`src/rtl/mat_pkg.sv`:
```
// Shared types and defaults for the matrix sequencer: FSM states, default dimensions, result byte count.
// No logic, no latency; no flow control of its own.
// Imported by mat_sequencer and mat_tx_serializer.
package mat_pkg;

    typedef enum logic [2:0] {
        LOAD_A,
        LOAD_B,
        START,
        WAIT,
        SEND
    } mat_state_t;

    localparam int MAT_N_DEF  = 3;
    localparam int MAT_W_DEF  = 8;
    localparam int MAT_RW_DEF = 8;

    // Bytes needed to carry one result element of rw bits.
    function automatic int rb_bytes(input int rw);
        return (rw + 7) / 8;
    endfunction

endpackage

```
`src/rtl/mat_tx_serializer.sv`:
```
// Captures the product on i_load and streams it as bytes, element-major, LSB byte first.
// Latency: first byte is valid the cycle after i_load; one byte per accepted handshake.
// Backpressure: o_tx_data and the byte index hold while o_tx_valid is high and i_tx_ready is low.
module mat_tx_serializer
    import mat_pkg::*;
#(
    parameter int N  = MAT_N_DEF,
    parameter int RW = MAT_RW_DEF
) (
    input  logic              i_clk,
    input  logic              i_rst,
    input  logic              i_load,
    input  logic [N*N*RW-1:0] i_result,
    input  logic              i_tx_ready,
    output logic [7:0]        o_tx_data,
    output logic              o_tx_valid,
    output logic              o_last
);

    localparam int RB    = rb_bytes(RW);
    localparam int RBITS = RB * 8;
    localparam int NB    = N * N * RB;
    localparam int KW    = $clog2(NB);

    logic [N*N*RW-1:0] res_q;
    logic [NB*8-1:0]   res_pad;
    logic [KW-1:0]     k;

    // Zero-extend every element to a whole number of bytes so byte k is a plain slice.
    for (genvar e = 0; e < N * N; e++) begin : g_pad
        assign res_pad[e*RBITS +: RBITS] = RBITS'(res_q[e*RW +: RW]);
    end

    assign o_last    = o_tx_valid && i_tx_ready && (k == KW'(NB - 1));
    assign o_tx_data = o_tx_valid ? res_pad[k*8 +: 8] : 8'h00;

    always_ff @(posedge i_clk or posedge i_rst) begin
        if (i_rst) begin
            res_q      <= '0;
            k          <= '0;
            o_tx_valid <= 1'b0;
        end else if (i_load) begin
            res_q      <= i_result;
            k          <= '0;
            o_tx_valid <= 1'b1;
        end else if (o_tx_valid && i_tx_ready) begin
            if (o_last) begin
                k          <= '0;
                o_tx_valid <= 1'b0;
            end else begin
                k <= k + 1'b1;
            end
        end
    end

endmodule

```
`src/rtl/mat_sequencer.sv`:
```
// Loads operands A and B from a byte stream, kicks the multiplier, then serializes the product.
// Latency: o_start one cycle after the last B byte; result bytes start the cycle after i_done.
// Backpressure: rx has none (bytes outside LOAD_A/LOAD_B pulse o_drop); tx is valid/ready. Optional stall timer: MAT_SEQ_TIMEOUT_EN.
module mat_sequencer
    import mat_pkg::*;
#(
    parameter int N       = MAT_N_DEF,
    parameter int W       = MAT_W_DEF,
    parameter int RW      = MAT_RW_DEF,
    parameter int TIMEOUT = 1000000
) (
    input  logic              i_clk,
    input  logic              i_rst,
    input  logic [7:0]        i_rx_data,
    input  logic              i_rx_valid,
    output logic [N*N*W-1:0]  o_mat_a,
    output logic [N*N*W-1:0]  o_mat_b,
    output logic              o_start,
    input  logic              i_done,
    input  logic [N*N*RW-1:0] i_result,
    output logic [7:0]        o_tx_data,
    output logic              o_tx_valid,
    input  logic              i_tx_ready,
    output logic              o_busy,
    output logic              o_drop,
    output logic              o_err
);

    localparam int NN = N * N;
    localparam int IW = $clog2(NN);

    mat_state_t    state;
    logic [IW-1:0] idx;
    logic          last_elem;
    logic          load_res;
    logic          tx_last;
    logic          timeout_hit;

    assign last_elem = (idx == IW'(NN - 1));
    assign load_res  = (state == WAIT) && i_done;
    assign o_busy    = (state != LOAD_A);

`ifdef MAT_SEQ_TIMEOUT_EN
    localparam int TW = $clog2(TIMEOUT + 1);

    logic [TW-1:0] tmr;
    logic          tmr_run;

    // Only a partially received frame can stall; an idle LOAD_A with idx 0 is not a stall.
    assign tmr_run     = ((state == LOAD_A) && (idx != '0)) || (state == LOAD_B);
    assign timeout_hit = tmr_run && !i_rx_valid && (tmr == TW'(TIMEOUT - 1));

    always_ff @(posedge i_clk or posedge i_rst) begin
        if (i_rst) begin
            tmr   <= '0;
            o_err <= 1'b0;
        end else begin
            if (!tmr_run || i_rx_valid || timeout_hit) begin
                tmr <= '0;
            end else begin
                tmr <= tmr + 1'b1;
            end
            if (timeout_hit) begin
                o_err <= 1'b1;
            end else if ((state == LOAD_A) && (idx == '0) && i_rx_valid) begin
                o_err <= 1'b0;
            end
        end
    end
`else
    logic unused_timeout;
    assign unused_timeout = (TIMEOUT > 0);
    assign timeout_hit    = 1'b0;
    assign o_err          = 1'b0;
`endif

    always_ff @(posedge i_clk or posedge i_rst) begin
        if (i_rst) begin
            state   <= LOAD_A;
            idx     <= '0;
            o_mat_a <= '0;
            o_mat_b <= '0;
            o_start <= 1'b0;
            o_drop  <= 1'b0;
        end else begin
            o_start <= 1'b0;
            o_drop  <= 1'b0;
            case (state)
                LOAD_A: begin
                    if (timeout_hit) begin
                        idx <= '0;
                    end else if (i_rx_valid) begin
                        o_mat_a[idx*W +: W] <= i_rx_data[W-1:0];
                        if (last_elem) begin
                            idx   <= '0;
                            state <= LOAD_B;
                        end else begin
                            idx <= idx + 1'b1;
                        end
                    end
                end
                LOAD_B: begin
                    if (timeout_hit) begin
                        idx   <= '0;
                        state <= LOAD_A;
                    end else if (i_rx_valid) begin
                        o_mat_b[idx*W +: W] <= i_rx_data[W-1:0];
                        if (last_elem) begin
                            idx     <= '0;
                            state   <= START;
                            o_start <= 1'b1;
                        end else begin
                            idx <= idx + 1'b1;
                        end
                    end
                end
                START: begin
                    o_drop <= i_rx_valid;
                    state  <= WAIT;
                end
                WAIT: begin
                    o_drop <= i_rx_valid;
                    if (i_done) begin
                        state <= SEND;
                    end
                end
                SEND: begin
                    o_drop <= i_rx_valid;
                    if (tx_last) begin
                        state <= LOAD_A;
                    end
                end
                default: state <= LOAD_A;
            endcase
        end
    end

    mat_tx_serializer #(
        .N  (N),
        .RW (RW)
    ) u_tx (
        .i_clk      (i_clk),
        .i_rst      (i_rst),
        .i_load     (load_res),
        .i_result   (i_result),
        .i_tx_ready (i_tx_ready),
        .o_tx_data  (o_tx_data),
        .o_tx_valid (o_tx_valid),
        .o_last     (tx_last)
    );

endmodule

```
`config.mk`:
```
export PLATFORM = asap7
export DESIGN_NAME = mat_sequencer
export DESIGN_NICKNAME = d
export VERILOG_FILES = /design/src/rtl/mat_pkg.sv /design/src/rtl/mat_tx_serializer.sv /design/src/rtl/mat_sequencer.sv
export SDC_FILE = /design/constraint.sdc
export NUM_CORES = 1
export LEC_CHECK = 0
export CAP_MARGIN = 10
export CORE_ASPECT_RATIO = 2
export CORE_MARGIN = 1
export CORE_UTILIZATION = 55
export CORNER = BC
export DETAILED_ROUTE_END_ITERATION = 12
export DONT_BUFFER_PORTS = 1
export PLACE_DENSITY = 0.76
export SLEW_MARGIN = 20
export SYNTH_ARGS = -nofsm -noshare
export SYNTH_HDL_FRONTEND = slang
export SYNTH_SLANG_ARGS = --single-unit
```
`constraint.sdc`:
```
# times in ps, capacitances in fF
create_clock -name i_clk -period 525 [get_ports i_clk]
set_input_delay 78.75 -clock i_clk [delete_from_list [all_inputs] [get_ports i_clk]]
set_output_delay 78.75 -clock i_clk [all_outputs]
set_load 3 [all_outputs]
```
==> impl_metrics.env, run 1 <==
export IMPL_yosys_top_cells_count="230 x DFFASRHQNx1, 168 x INVx1, 161 x NAND2x1"
export IMPL_grt_pass1_vias=9100
export IMPL_dieArea_um2=369.7
export IMPL_end_kind="output port"
export IMPL_drtPass1Iterations=4
export IMPL_top_layer_used="M5"
export IMPL_yosys_area_top_type="DFFASRHQNx1"
export IMPL_r2r_setup_slack_ps=220
export IMPL_synthCells=1087
export IMPL_port_buffer_count=0
export IMPL_gp_congestion=0.5738
export IMPL_p_int_mw=1.945
export IMPL_wl_m3_mm=1.851
export IMPL_rows=89
export IMPL_cp_slowest_cell="INVx2"
export IMPL_ys_flop_type="DFFASRHQNx1"
export IMPL_grt_ovfl_total=0
export IMPL_ys_warn_count=1
export IMPL_report_final_slew_viol_count=0
export IMPL_cp_arrival_ps=315
export IMPL_core_area_um2=289.4
export IMPL_maxCapViolCount=0
export IMPL_slew_headroom_pct=46.77
export IMPL_drcViolationCount=0
export IMPL_crit_family="buffers and inverters"
export IMPL_async_flop_share_pct=100.0
export IMPL_diodes=0
export IMPL_p_per_area_nw_per_um2=18000
export IMPL_worst_slack_ps=131.6
export IMPL_r2r_start="idx[2]$_DFFE_PP0P_"
export IMPL_wire_per_inst_um=2.438
export IMPL_min_path_type="input port to register"
export IMPL_p_clk_share_pct=14.8
export IMPL_drt_iter0_markers=328
export IMPL_grt_max_degree=79
export IMPL_cpPeakStageDelay_ps=70
export IMPL_clk_pin_slew_ps=25
export IMPL_tns_ps=0
export IMPL_hp_start="i_rx_data[5]"
export IMPL_placed_cell_area_um2=169.6
export IMPL_post_cts_resize_count=0
export IMPL_worst_pin_slew_ps=170.3
export IMPL_ys_ff_latch=230
export IMPL_drt_wl_total_mm=3.523
export IMPL_setup_viol=0
export IMPL_synth_area_top_cells="DFFASRHQNx1 54%, OA21x2 9.8%, NAND2x1 8.7%"
export IMPL_fin_crit_sh_pct=74.93
export IMPL_worst_path_buf_inv=2
export IMPL_yosysUniqueCellTypes=33
export IMPL_grt_pass1_wl_mm=5.248
export IMPL_holdPathEnd="o_mat_b[5]$_DFFE_PP0P_"
export IMPL_drive_gt1_share_pct=20.92
export IMPL_synth_area_um2=161.2
export IMPL_start_util_pct=55.71
export IMPL_dp_worst_setup_slack_ps=218.3
export IMPL_vias_per_cell=6.884
export IMPL_htree_levels=1
export IMPL_p_leak_nw=81.39
export IMPL_cp_max_fo=36
export IMPL_cts_sinks=230
export IMPL_hold_depth=1
export IMPL_hold_viol_final=0
export IMPL_dp_hpwl_mm=2.630
export IMPL_rsz0062_at_grt="false"
export IMPL_reg2reg_to="o_mat_b[48]$_DFFE_PP0P_"
export IMPL_drt_m2_wl_mm=1.010
export IMPL_finalWorstPathRequiredPeriod_ps=393.4
export IMPL_worstSkewPairLatency_ps=62
export IMPL_die_y_um=26.21
export IMPL_seq_area_frac_synth_pct=54.09
export IMPL_fmax_mhz=2542
export IMPL_cts_tree="done"
export IMPL_yosysMostFrequentCell="DFFASRHQNx1"
export IMPL_criticalPathCategory="register to output port"
export IMPL_dr_wl_m4_um=464
export IMPL_p_sw_mw=1.196
export IMPL_antenna_left=0
export IMPL_cts_made_buffers=12
export IMPL_yosysTopAreaCellShare_pct=54.09
export IMPL_postLayoutCellArea_um2=174.5
export IMPL_cts_setup_buffers=0
export IMPL_area_growth_pct=8.268
export IMPL_ctsHoldBuffers=0
export IMPL_combPwrFrac_pct=40.6
export IMPL_cp_required_ps=446
export IMPL_vias=9947
export IMPL_syn_avg_cell_area_um2=0.1483
export IMPL_status="completed"
export IMPL_critPathLaunchType="register"
export IMPL_final_setup_skew_ps=6.986
export IMPL_rr_worst_depth=4
export IMPL_die_w_um=14.11
export IMPL_clock_path_buffers=3
export IMPL_cts_root_buf="BUFx8"
export IMPL_p_seq_share_pct=44.6
export IMPL_grtUsageTotal_pct=11.40
export IMPL_path_cells="BUFx3 > INVx2 > AOI21x1 > OA222x2 > AO32x1"
export IMPL_ir_drop_uv=3889
export IMPL_ios=242
export IMPL_power_switching_share_pct=38.07
export IMPL_nNetsFinal=1346
[state kept, by name (all words and copies together) (netlist names)]
signal	cells
idx	4
o_start	1
u_tx.k	4
o_drop	1
o_mat_a	72
o_mat_b	72
u_tx.res_pad	72
u_tx.o_tx_valid	1
state	3
[worst max-delay path by stage]
stage,start,end,slack (ps),cells after the start
CTS,u_tx.k[0]$_DFFE_PP0P_,o_tx_data[3],150,5
global placement,u_tx.k[0]$_DFFE_PP0P_,o_tx_data[3],220,5
detailed placement,u_tx.k[0]$_DFFE_PP0P_,o_tx_data[3],218,5
global route,u_tx.k[0]$_DFFE_PP0P_,o_tx_data[3],132,5
floorplan,i_rst,idx[0]$_DFFE_PP0P_,10,1
finish,u_tx.k[0]$_DFFE_PP0P_,o_tx_data[3],132,5
[cell type report]
cell class / count / area, µm²
Clock buffer: 16 / 4.272
Clock inverter: 4 / 0.6124
Fill cell: 1490 / 114.8
Inverter: 172 / 7.625
Multi-Input combinational cell: 608 / 58.89
Sequential cell: 230 / 87.19
Tap cell: 178 / 5.190
Tie cell: 231 / 10.10
Timing Repair Buffer: 6 / 0.6415
[per-stage QoR]
step / hold slack [ps] / total power, mW / util, % / instances
floorplan: 45.77 / 2.591 / - / 1316
global placement: 47.24 / 2.677 / 58.62 / 1425
detailed placement: 47.25 / 2.691 / 58.62 / 1425
CTS: 15.25 / 3.149 / 60.31 / 1445
global route: 13.18 / 3.232 / 60.31 / 1445
finish: 13.89 / 3.141 / 60.31 / 1445
[layer usage]
metal | up-vias | global-route usage [%]
M4 | 116 | 5.308
M7 | - | 0
M3 | 712 | 24.84
M2 | 5561 | 21.63
M6 | 0 | 0
M1 | 3558 | -
M5 | 0 | 4.027
[cells by family (layout without fill, tap and decap cells)]
family / count (synthesis) / count (layout) / share of synthesized area, %
compound gates: 277 / 277 / 17.60
xor+xnor: 3 / 3 / 0.2985
buf+inv: 247 / 198 / 9.334
flops: 230 / 230 / 54.09
other cells: 2 / 231 / 0.05427
simple gates: 328 / 328 / 18.62
[layout by cell type (no fill, tap or decap), types with 2 or more instances in the layout]
master and count:
XNOR2x2 2, AO32x1 8, DFFASRHQNx1 230, NAND2x1 161, INVx2 3, AOI21x1 25, TIEHIx1 230, AND3x1 38
BUFx8 3, INVx3 3, OA222x2 8, AO21x1 74, AND4x1 4, OR3x1 4, OA21x2 154, BUFx3 4
BUFx16f 10, OR2x2 11, OR4x1 2, NOR2x1 43, BUFx6f 2, BUFx12 2, INVx1 167, AND5x2 3
AO21x2 6, AND2x2 46, OR5x1 12
[power groups by stage]
stage	combinational (mW)	sequential, mW	clock (mW)
6_report	1.28	1.40	0.464
5_1_grt	1.33	1.42	0.484
4_1_cts	1.28	1.41	0.467
3_5_place_dp	1.27	1.42	0
3_3_place_gp	1.26	1.42	0
2_1_floorplan	1.24	1.35	0
No activity file was read; power rests on OpenSTA's default activity.
==> run 2, diff against run 1 <==
Settings changed: ABC_AREA from default to 1, PLACE_DENSITY 0.76 to 0.73.
Clock period 525 ps to 400 ps, I/O delays scaled along.
==> run 2 against run 1 <==
  * Clock skew decreased by 0.23 ps
  * Sequential cell count stayed put
  * Sequential power fell by 60%
  * First-iteration DRC count decreased by 4.0%
  * Critical path type unchanged
  * Largest power group is now the clock network
==> impl_metrics.env, run 2 <==
export IMPL_grtUsageTotal_pct=12.28
export IMPL_setup_viol=0
export IMPL_syn_avg_cell_area_um2=0.1427
export IMPL_antenna_left=0
export IMPL_end_kind="output port"
export IMPL_worst_pin_slew_ps=164.5
export IMPL_crit_top_cell="AOI21x1"
export IMPL_drive_gt1_share_pct=9.263
export IMPL_cts_root_buf="BUFx8"
export IMPL_hold_ws_ps=1.795
export IMPL_final_setup_skew_ps=6.752
export IMPL_cts_tree="done"
export IMPL_ys_flop_type="DFFASRHQNx1"
export IMPL_drt_iter0_markers=315
export IMPL_worstSkewPairLatency_ps=64
export IMPL_vias_per_cell=6.913
export IMPL_slew_headroom_pct=48.58
export IMPL_area_growth_pct=12.14
export IMPL_path_cells="BUFx3 > INVx1 > AOI21x1 > AOI21x1 > OAI21x1 > NAND2x1 > AOI21x1"
export IMPL_criticalPathCategory="register to output port"
export IMPL_min_path_type="input port to register"
export IMPL_port_buffer_count=0
export IMPL_drt_wl_total_mm=3.922
export IMPL_grt_ovfl_total=0
export IMPL_grt_pass1_vias=10119
export IMPL_die_w_um=14.31
export IMPL_synth_area_um2=166.8
export IMPL_cp_slowest_cell="INVx1"
export IMPL_ys_warn_count=1
export IMPL_dp_hpwl_mm=3.010
export IMPL_cpPeakStageDelay_ps=79
export IMPL_rows=90
export IMPL_cp_arrival_ps=305
export IMPL_wire_per_inst_um=2.444
export IMPL_p_leak_nw=89.75
export IMPL_htree_levels=1
export IMPL_seq_area_frac_synth_pct=52.28
export IMPL_yosys_top_cells_count="230 x DFFASRHQNx1, 201 x INVx1, 142 x NAND2x1"
export IMPL_worst_path_buf_inv=2
export IMPL_finalNonFillerCells=1605
export IMPL_grt_max_degree=93
export IMPL_fin_crit_sh_pct=91.27
export IMPL_finalWorstPathRequiredPeriod_ps=365.1
export IMPL_nNetsFinal=1504
export IMPL_synthCells=1169
export IMPL_drtPass1Iterations=4
export IMPL_dieArea_um2=381.1
export IMPL_die_y_um=26.63
export IMPL_report_final_slew_viol_count=0
export IMPL_layout_common_cells="230 x DFFASRHQNx1, 230 x TIEHIx1, 199 x INVx1"
export IMPL_cp_max_fo=19
export IMPL_cts_setup_buffers=0
export IMPL_hold_viol_final=0
export IMPL_tns_ps=0
export IMPL_status="completed"
export IMPL_cts_sinks=230
export IMPL_ios=242
export IMPL_yosysUniqueCellTypes=29
export IMPL_drcViolationCount=0
export IMPL_grt_pass1_wl_mm=5.840
export IMPL_yosysTopAreaCellShare_pct=52.28
export IMPL_critPathLaunchType="register"
export IMPL_vias=11096
export IMPL_start_util_pct=55.99
export IMPL_cts_made_buffers=12
export IMPL_fmax_mhz=2739
export IMPL_rsz0062_at_grt="false"
export IMPL_core_area_um2=297.9
export IMPL_ys_ff_latch=230
export IMPL_diodes=0
export IMPL_gp_congestion=0.6746
export IMPL_crit_family="buffers and inverters"
export IMPL_cp_required_ps=340
export IMPL_p_per_area_nw_per_um2=6541
export IMPL_maxCapViolCount=0
export IMPL_yosysMostFrequentCell="DFFASRHQNx1"
export IMPL_dp_cells=1527
export IMPL_clk_pin_slew_ps=18
export IMPL_async_flop_share_pct=100.0
export IMPL_yosys_area_top_type="DFFASRHQNx1"
export IMPL_synth_area_top_cells="DFFASRHQNx1 52%, NAND2x1 7.4%, AO21x1 7.1%"
export IMPL_ir_drop_uv=3391
export IMPL_clock_path_buffers=3
[run 2: cell count changes after synthesis, moves of 19 or more]
| cell | before | now |
|---|---|---|
| AOI21x1 | 25 | 75 |
| NOR2x1 | 43 | 127 |
| NAND2x1 | 161 | 142 |
| AO21x1 | 74 | 136 |
| OAI21x1 | 1 | 96 |
| OA21x2 | 154 | 2 |
| AND2x2 | 46 | 20 |
| INVx1 | 168 | 201 |
[run 2: where the power goes]
part | switching [mW] | total, mW | internal [mW]
logic | 0.0549 | 0.0685 | 0.0135
registers | 0.00112 | 0.560 | 0.559
clock network | 0.293 | 0.595 | 0.301
total | 0.349 | 1.22 | 0.874
[run 2: worst register-to-register path, stage by stage, from the launching register on]
cell and delay, ps:
DFFASRHQNx1 68, INVx2 24, AND3x1 22, BUFx3 30, NAND2x1 19, INVx2 46, BUFx6f 41, AO21x1 29
[run 2: final cells by class]
| cell class | count | area [µm²] |
|---|---|---|
| fill | 1543 | 110.8 |
| sequential | 230 | 87.19 |
| multi-input combinational | 668 | 64.95 |
| tie | 231 | 10.10 |
| inverter | 204 | 9.113 |
| timing repair buffer | 72 | 5.876 |
| tap | 180 | 5.249 |
| clock buffer | 17 | 4.287 |
| clock inverter | 3 | 0.2624 |
[run 2: metal layers]
layer	share of wire [%]	track usage (%)	vias up	routed length, µm
M1	-	-	3914	-
M2	28	22.54	6117	1099
M3	53	27.18	893	2067
M4	13	5.671	168	517
M5	6.0	4.680	4	235
M6	0.051	0	0	2
M7	0	0	-	0
[run 2: logic make-up (layout without fill, tap and decap cells)]
| logic type | Yosys count | in the layout | share of synthesized area (%) |
|---|---|---|---|
| compound gates | 310 | 310 | 19.30 |
| simple gates | 355 | 355 | 19.35 |
| xor+xnor | 3 | 3 | 0.2885 |
| other cells | 2 | 231 | 0.05245 |
| flops | 230 | 230 | 52.28 |
| buf+inv | 269 | 296 | 8.725 |
[run 2: per-stage QoR]
step | total power [mW] | util (%) | setup slack, ps | cell area, µm²
detailed placement | 0.6291 | 59.76 | 109.8 | 178.0
CTS | 1.228 | 62.66 | 40.72 | 186.6
global route | 1.253 | 62.79 | 29.21 | 187.0
finish | 1.223 | 62.79 | 34.92 | 187.0
floorplan | 0.6278 | - | 126.1 | 176.8
global placement | 0.6288 | 59.76 | 114.6 | 178.0
[run 2: final timing paths]
| check | slack (ps) | endpoint | cells past startpoint | start |
|---|---|---|---|---|
| setup / recovery | 35 | o_tx_data[3] | 7 | u_tx.k[1]$_DFFE_PP0P_ |
| hold / removal | 2 | o_mat_a[40]$_DFFE_PP0P_ | 2 | i_rx_data[0] |
| max in group asynchronous | 271 | o_mat_a[65]$_DFFE_PP0P_ | 4 | i_rst |
| hold reg to reg | 49 | u_tx.res_pad[22]$_DFFE_PP0P_ | 2 | u_tx.res_pad[22]$_DFFE_PP0P_ |
| setup reg to reg | 108 | u_tx.res_pad[10]$_DFFE_PP0P_ | 7 | state[0]$_DFFE_PP0P_ |
| min in group asynchronous | 9 | u_tx.res_pad[49]$_DFFE_PP0P_ | 2 | i_rst |
[run 2: what timing repair did]
action                                  CTS  global route
hold buffers                             56             1
endpoints found under the hold margin    64            30
resized for setup                         0             0
endpoints found under the setup margin    0             0
==> run 3, diff against run 2 <==
Settings changed: REMOVE_ABC_BUFFERS from default to 1.
==> run 3 against run 2 <==
  * The run now ends with hold timing unresolved
  * Power about the same
  * Fmax up 8.4%
  * Clock skew down 0.22 ps
  * Worst setup slack better by 28 ps
  * Sequential share of layout area increased by 0.084 points
  * Routed wire length is 3.2% lower
  * Sequential cell count unchanged
  * Clock power is essentially flat
  * Critical path depth down 2
  * Die area did not move
  * Via count fell by 1.7%
  * Register-to-register slack about the same
  * Critical path type unchanged
  * Largest power group unchanged
==> impl_metrics.env, run 3 (synthesis results as in run 2) <==
export IMPL_total_power_mw=1.224
export IMPL_cts_made_buffers=12
export IMPL_min_path_type="input port to async pin"
export IMPL_cp_arrival_ps=277
export IMPL_end_kind="output port"
export IMPL_drt_iter0_markers=213
export IMPL_rows=90
export IMPL_cp_max_fo=43
export IMPL_fin_crit_sh_pct=84.21
export IMPL_layout_common_cells="230 x DFFASRHQNx1, 230 x TIEHIx1, 199 x INVx1"
export IMPL_p_leak_nw=89.48
export IMPL_final_setup_skew_ps=6.527
export IMPL_vias=10911
export IMPL_dieArea_um2=381.1
export IMPL_die_w_um=14.31
export IMPL_drt_m2_wl_mm=1.137
export IMPL_dp_hpwl_mm=2.852
export IMPL_drcViolationCount=0
export IMPL_finalNonFillerCells=1603
export IMPL_dp_worst_setup_slack_ps=118.2
export IMPL_drtPass1Iterations=4
export IMPL_wl_m3_mm=2.001
export IMPL_p_per_area_nw_per_um2=6558
export IMPL_grt_pass1_vias=9879
export IMPL_dr_wl_m4_um=507
export IMPL_dp_cells=1528
export IMPL_drt_wl_total_mm=3.797
export IMPL_cts_tree="done"
export IMPL_grt_max_degree=75
export IMPL_top_layer_used="M5"
export IMPL_fmax_mhz=2969
export IMPL_tns_ps=0
export IMPL_grt_ovfl_total=0
export IMPL_port_buffer_count=0
export IMPL_htree_levels=1
export IMPL_core_area_um2=297.9
export IMPL_worst_pin_slew_ps=252.9
export IMPL_seqCellArea_um2=87.19
export IMPL_clock_path_buffers=3
export IMPL_fillCellCount=1631
export IMPL_cp_required_ps=340
export IMPL_cts_sinks=230
export IMPL_maxCapViolCount=0
export IMPL_antenna_left=0
export IMPL_rr_worst_depth=7
export IMPL_criticalPathCategory="register to output port"
export IMPL_start_util_pct=55.99
export IMPL_critPathLaunchType="register"
export IMPL_utilization_pct=62.68
export IMPL_vias_per_cell=6.807
export IMPL_slew_headroom_pct=20.97
export IMPL_nNetsFinal=1503
export IMPL_ios=242
export IMPL_wire_per_inst_um=2.369
export IMPL_area_growth_pct=11.94
export IMPL_report_final_slew_viol_count=0
export IMPL_status="complete, but fails checks"
export IMPL_gp_congestion=0.6021
export IMPL_grt_pass1_wl_mm=5.709
export IMPL_worst_slack_ps=63.15
export IMPL_rsz0062_at_grt="false"
export IMPL_die_y_um=26.63
export IMPL_hold_ws_ps=-1.796
export IMPL_finalWorstPathRequiredPeriod_ps=336.8
export IMPL_setup_viol=0
export IMPL_diodes=0
export IMPL_grtUsageTotal_pct=11.90
export IMPL_multi_input_comb_area_um2=64.95
export IMPL_clk_pin_slew_ps=17
export IMPL_hold_viol_final=2
export IMPL_postLayoutCellArea_um2=186.7
export IMPL_cts_root_buf="BUFx8"
export IMPL_worstSkewPairLatency_ps=62
export IMPL_placed_cell_area_um2=178.1
export IMPL_drive_gt1_share_pct=9.136
export IMPL_failed_checks="hold timing"
export IMPL_ir_drop_uv=3655
## run 3: cell count changes in the layout (fill, tap and decap cells not counted)
cell	change
BUFx3	+1
INVx3	+3
INVx4	-2
BUFx16f	-1
INVx5	-1
BUFx8	+1
BUFx2	-3
## run 3: worst paths after layout
path                                              startpoint                            to  slack, ps
worst max-delay path                   u_tx.k[0]$_DFFE_PP0P_                  o_tx_data[5]         63
max in group asynchronous                              i_rst       o_mat_a[44]$_DFFE_PP0P_        259
min in group i_clk                              i_rx_data[1]       o_mat_a[41]$_DFFE_PP0P_          3
worst min-delay path                                   i_rst       o_mat_a[53]$_DFFE_PP0P_         -2
worst min register to register  u_tx.res_pad[21]$_DFFE_PP0P_  u_tx.res_pad[21]$_DFFE_PP0P_         49
worst max register to register          state[0]$_DFFE_PP0P_   u_tx.res_pad[8]$_DFFE_PP0P_        107
## run 3: critical path: stages (launching register included)
cell,delay (ps)
DFFASRHQNx1,44
BUFx3,52
NAND2x1,28
NOR2x1,43
NAND2x1,22
AOI21x1,17
## run 3: area by class of cell
| class | count | area share, % |
|---|---|---|
| tap | 180 | 2.811 |
| inverter | 204 | 4.873 |
| timing repair buffer | 71 | 2.983 |
| tie | 231 | 5.412 |
| multi-input combinational | 668 | 34.79 |
| clock inverter | 3 | 0.1171 |
| sequential | 230 | 46.70 |
| clock buffer | 16 | 2.312 |
## run 3: repair_timing
action / 4_1_cts / 5_1_grt
setup buffers: 0 / 0
hold endpoints to repair: 64 / 0
resized for setup: 0 / 0
hold buffers: 56 / 0
## run 3: per-layer routing
| metal | vias to the layer above | GRT usage, % |
|---|---|---|
| M5 | 0 | 3.028 |
| M4 | 139 | 4.432 |
| M2 | 6036 | 23.94 |
| M6 | 0 | 0 |
| M3 | 825 | 26.56 |
| M7 | - | 0 |
| M1 | 3911 | - |
## run 3: report_power, final
part | switching [mW] | internal [mW] | leakage (nW)
clock network | 0.291 | 0.305 | 4.40
registers | 0.00112 | 0.560 | 25.3
logic | 0.0548 | 0.0124 | 59.8
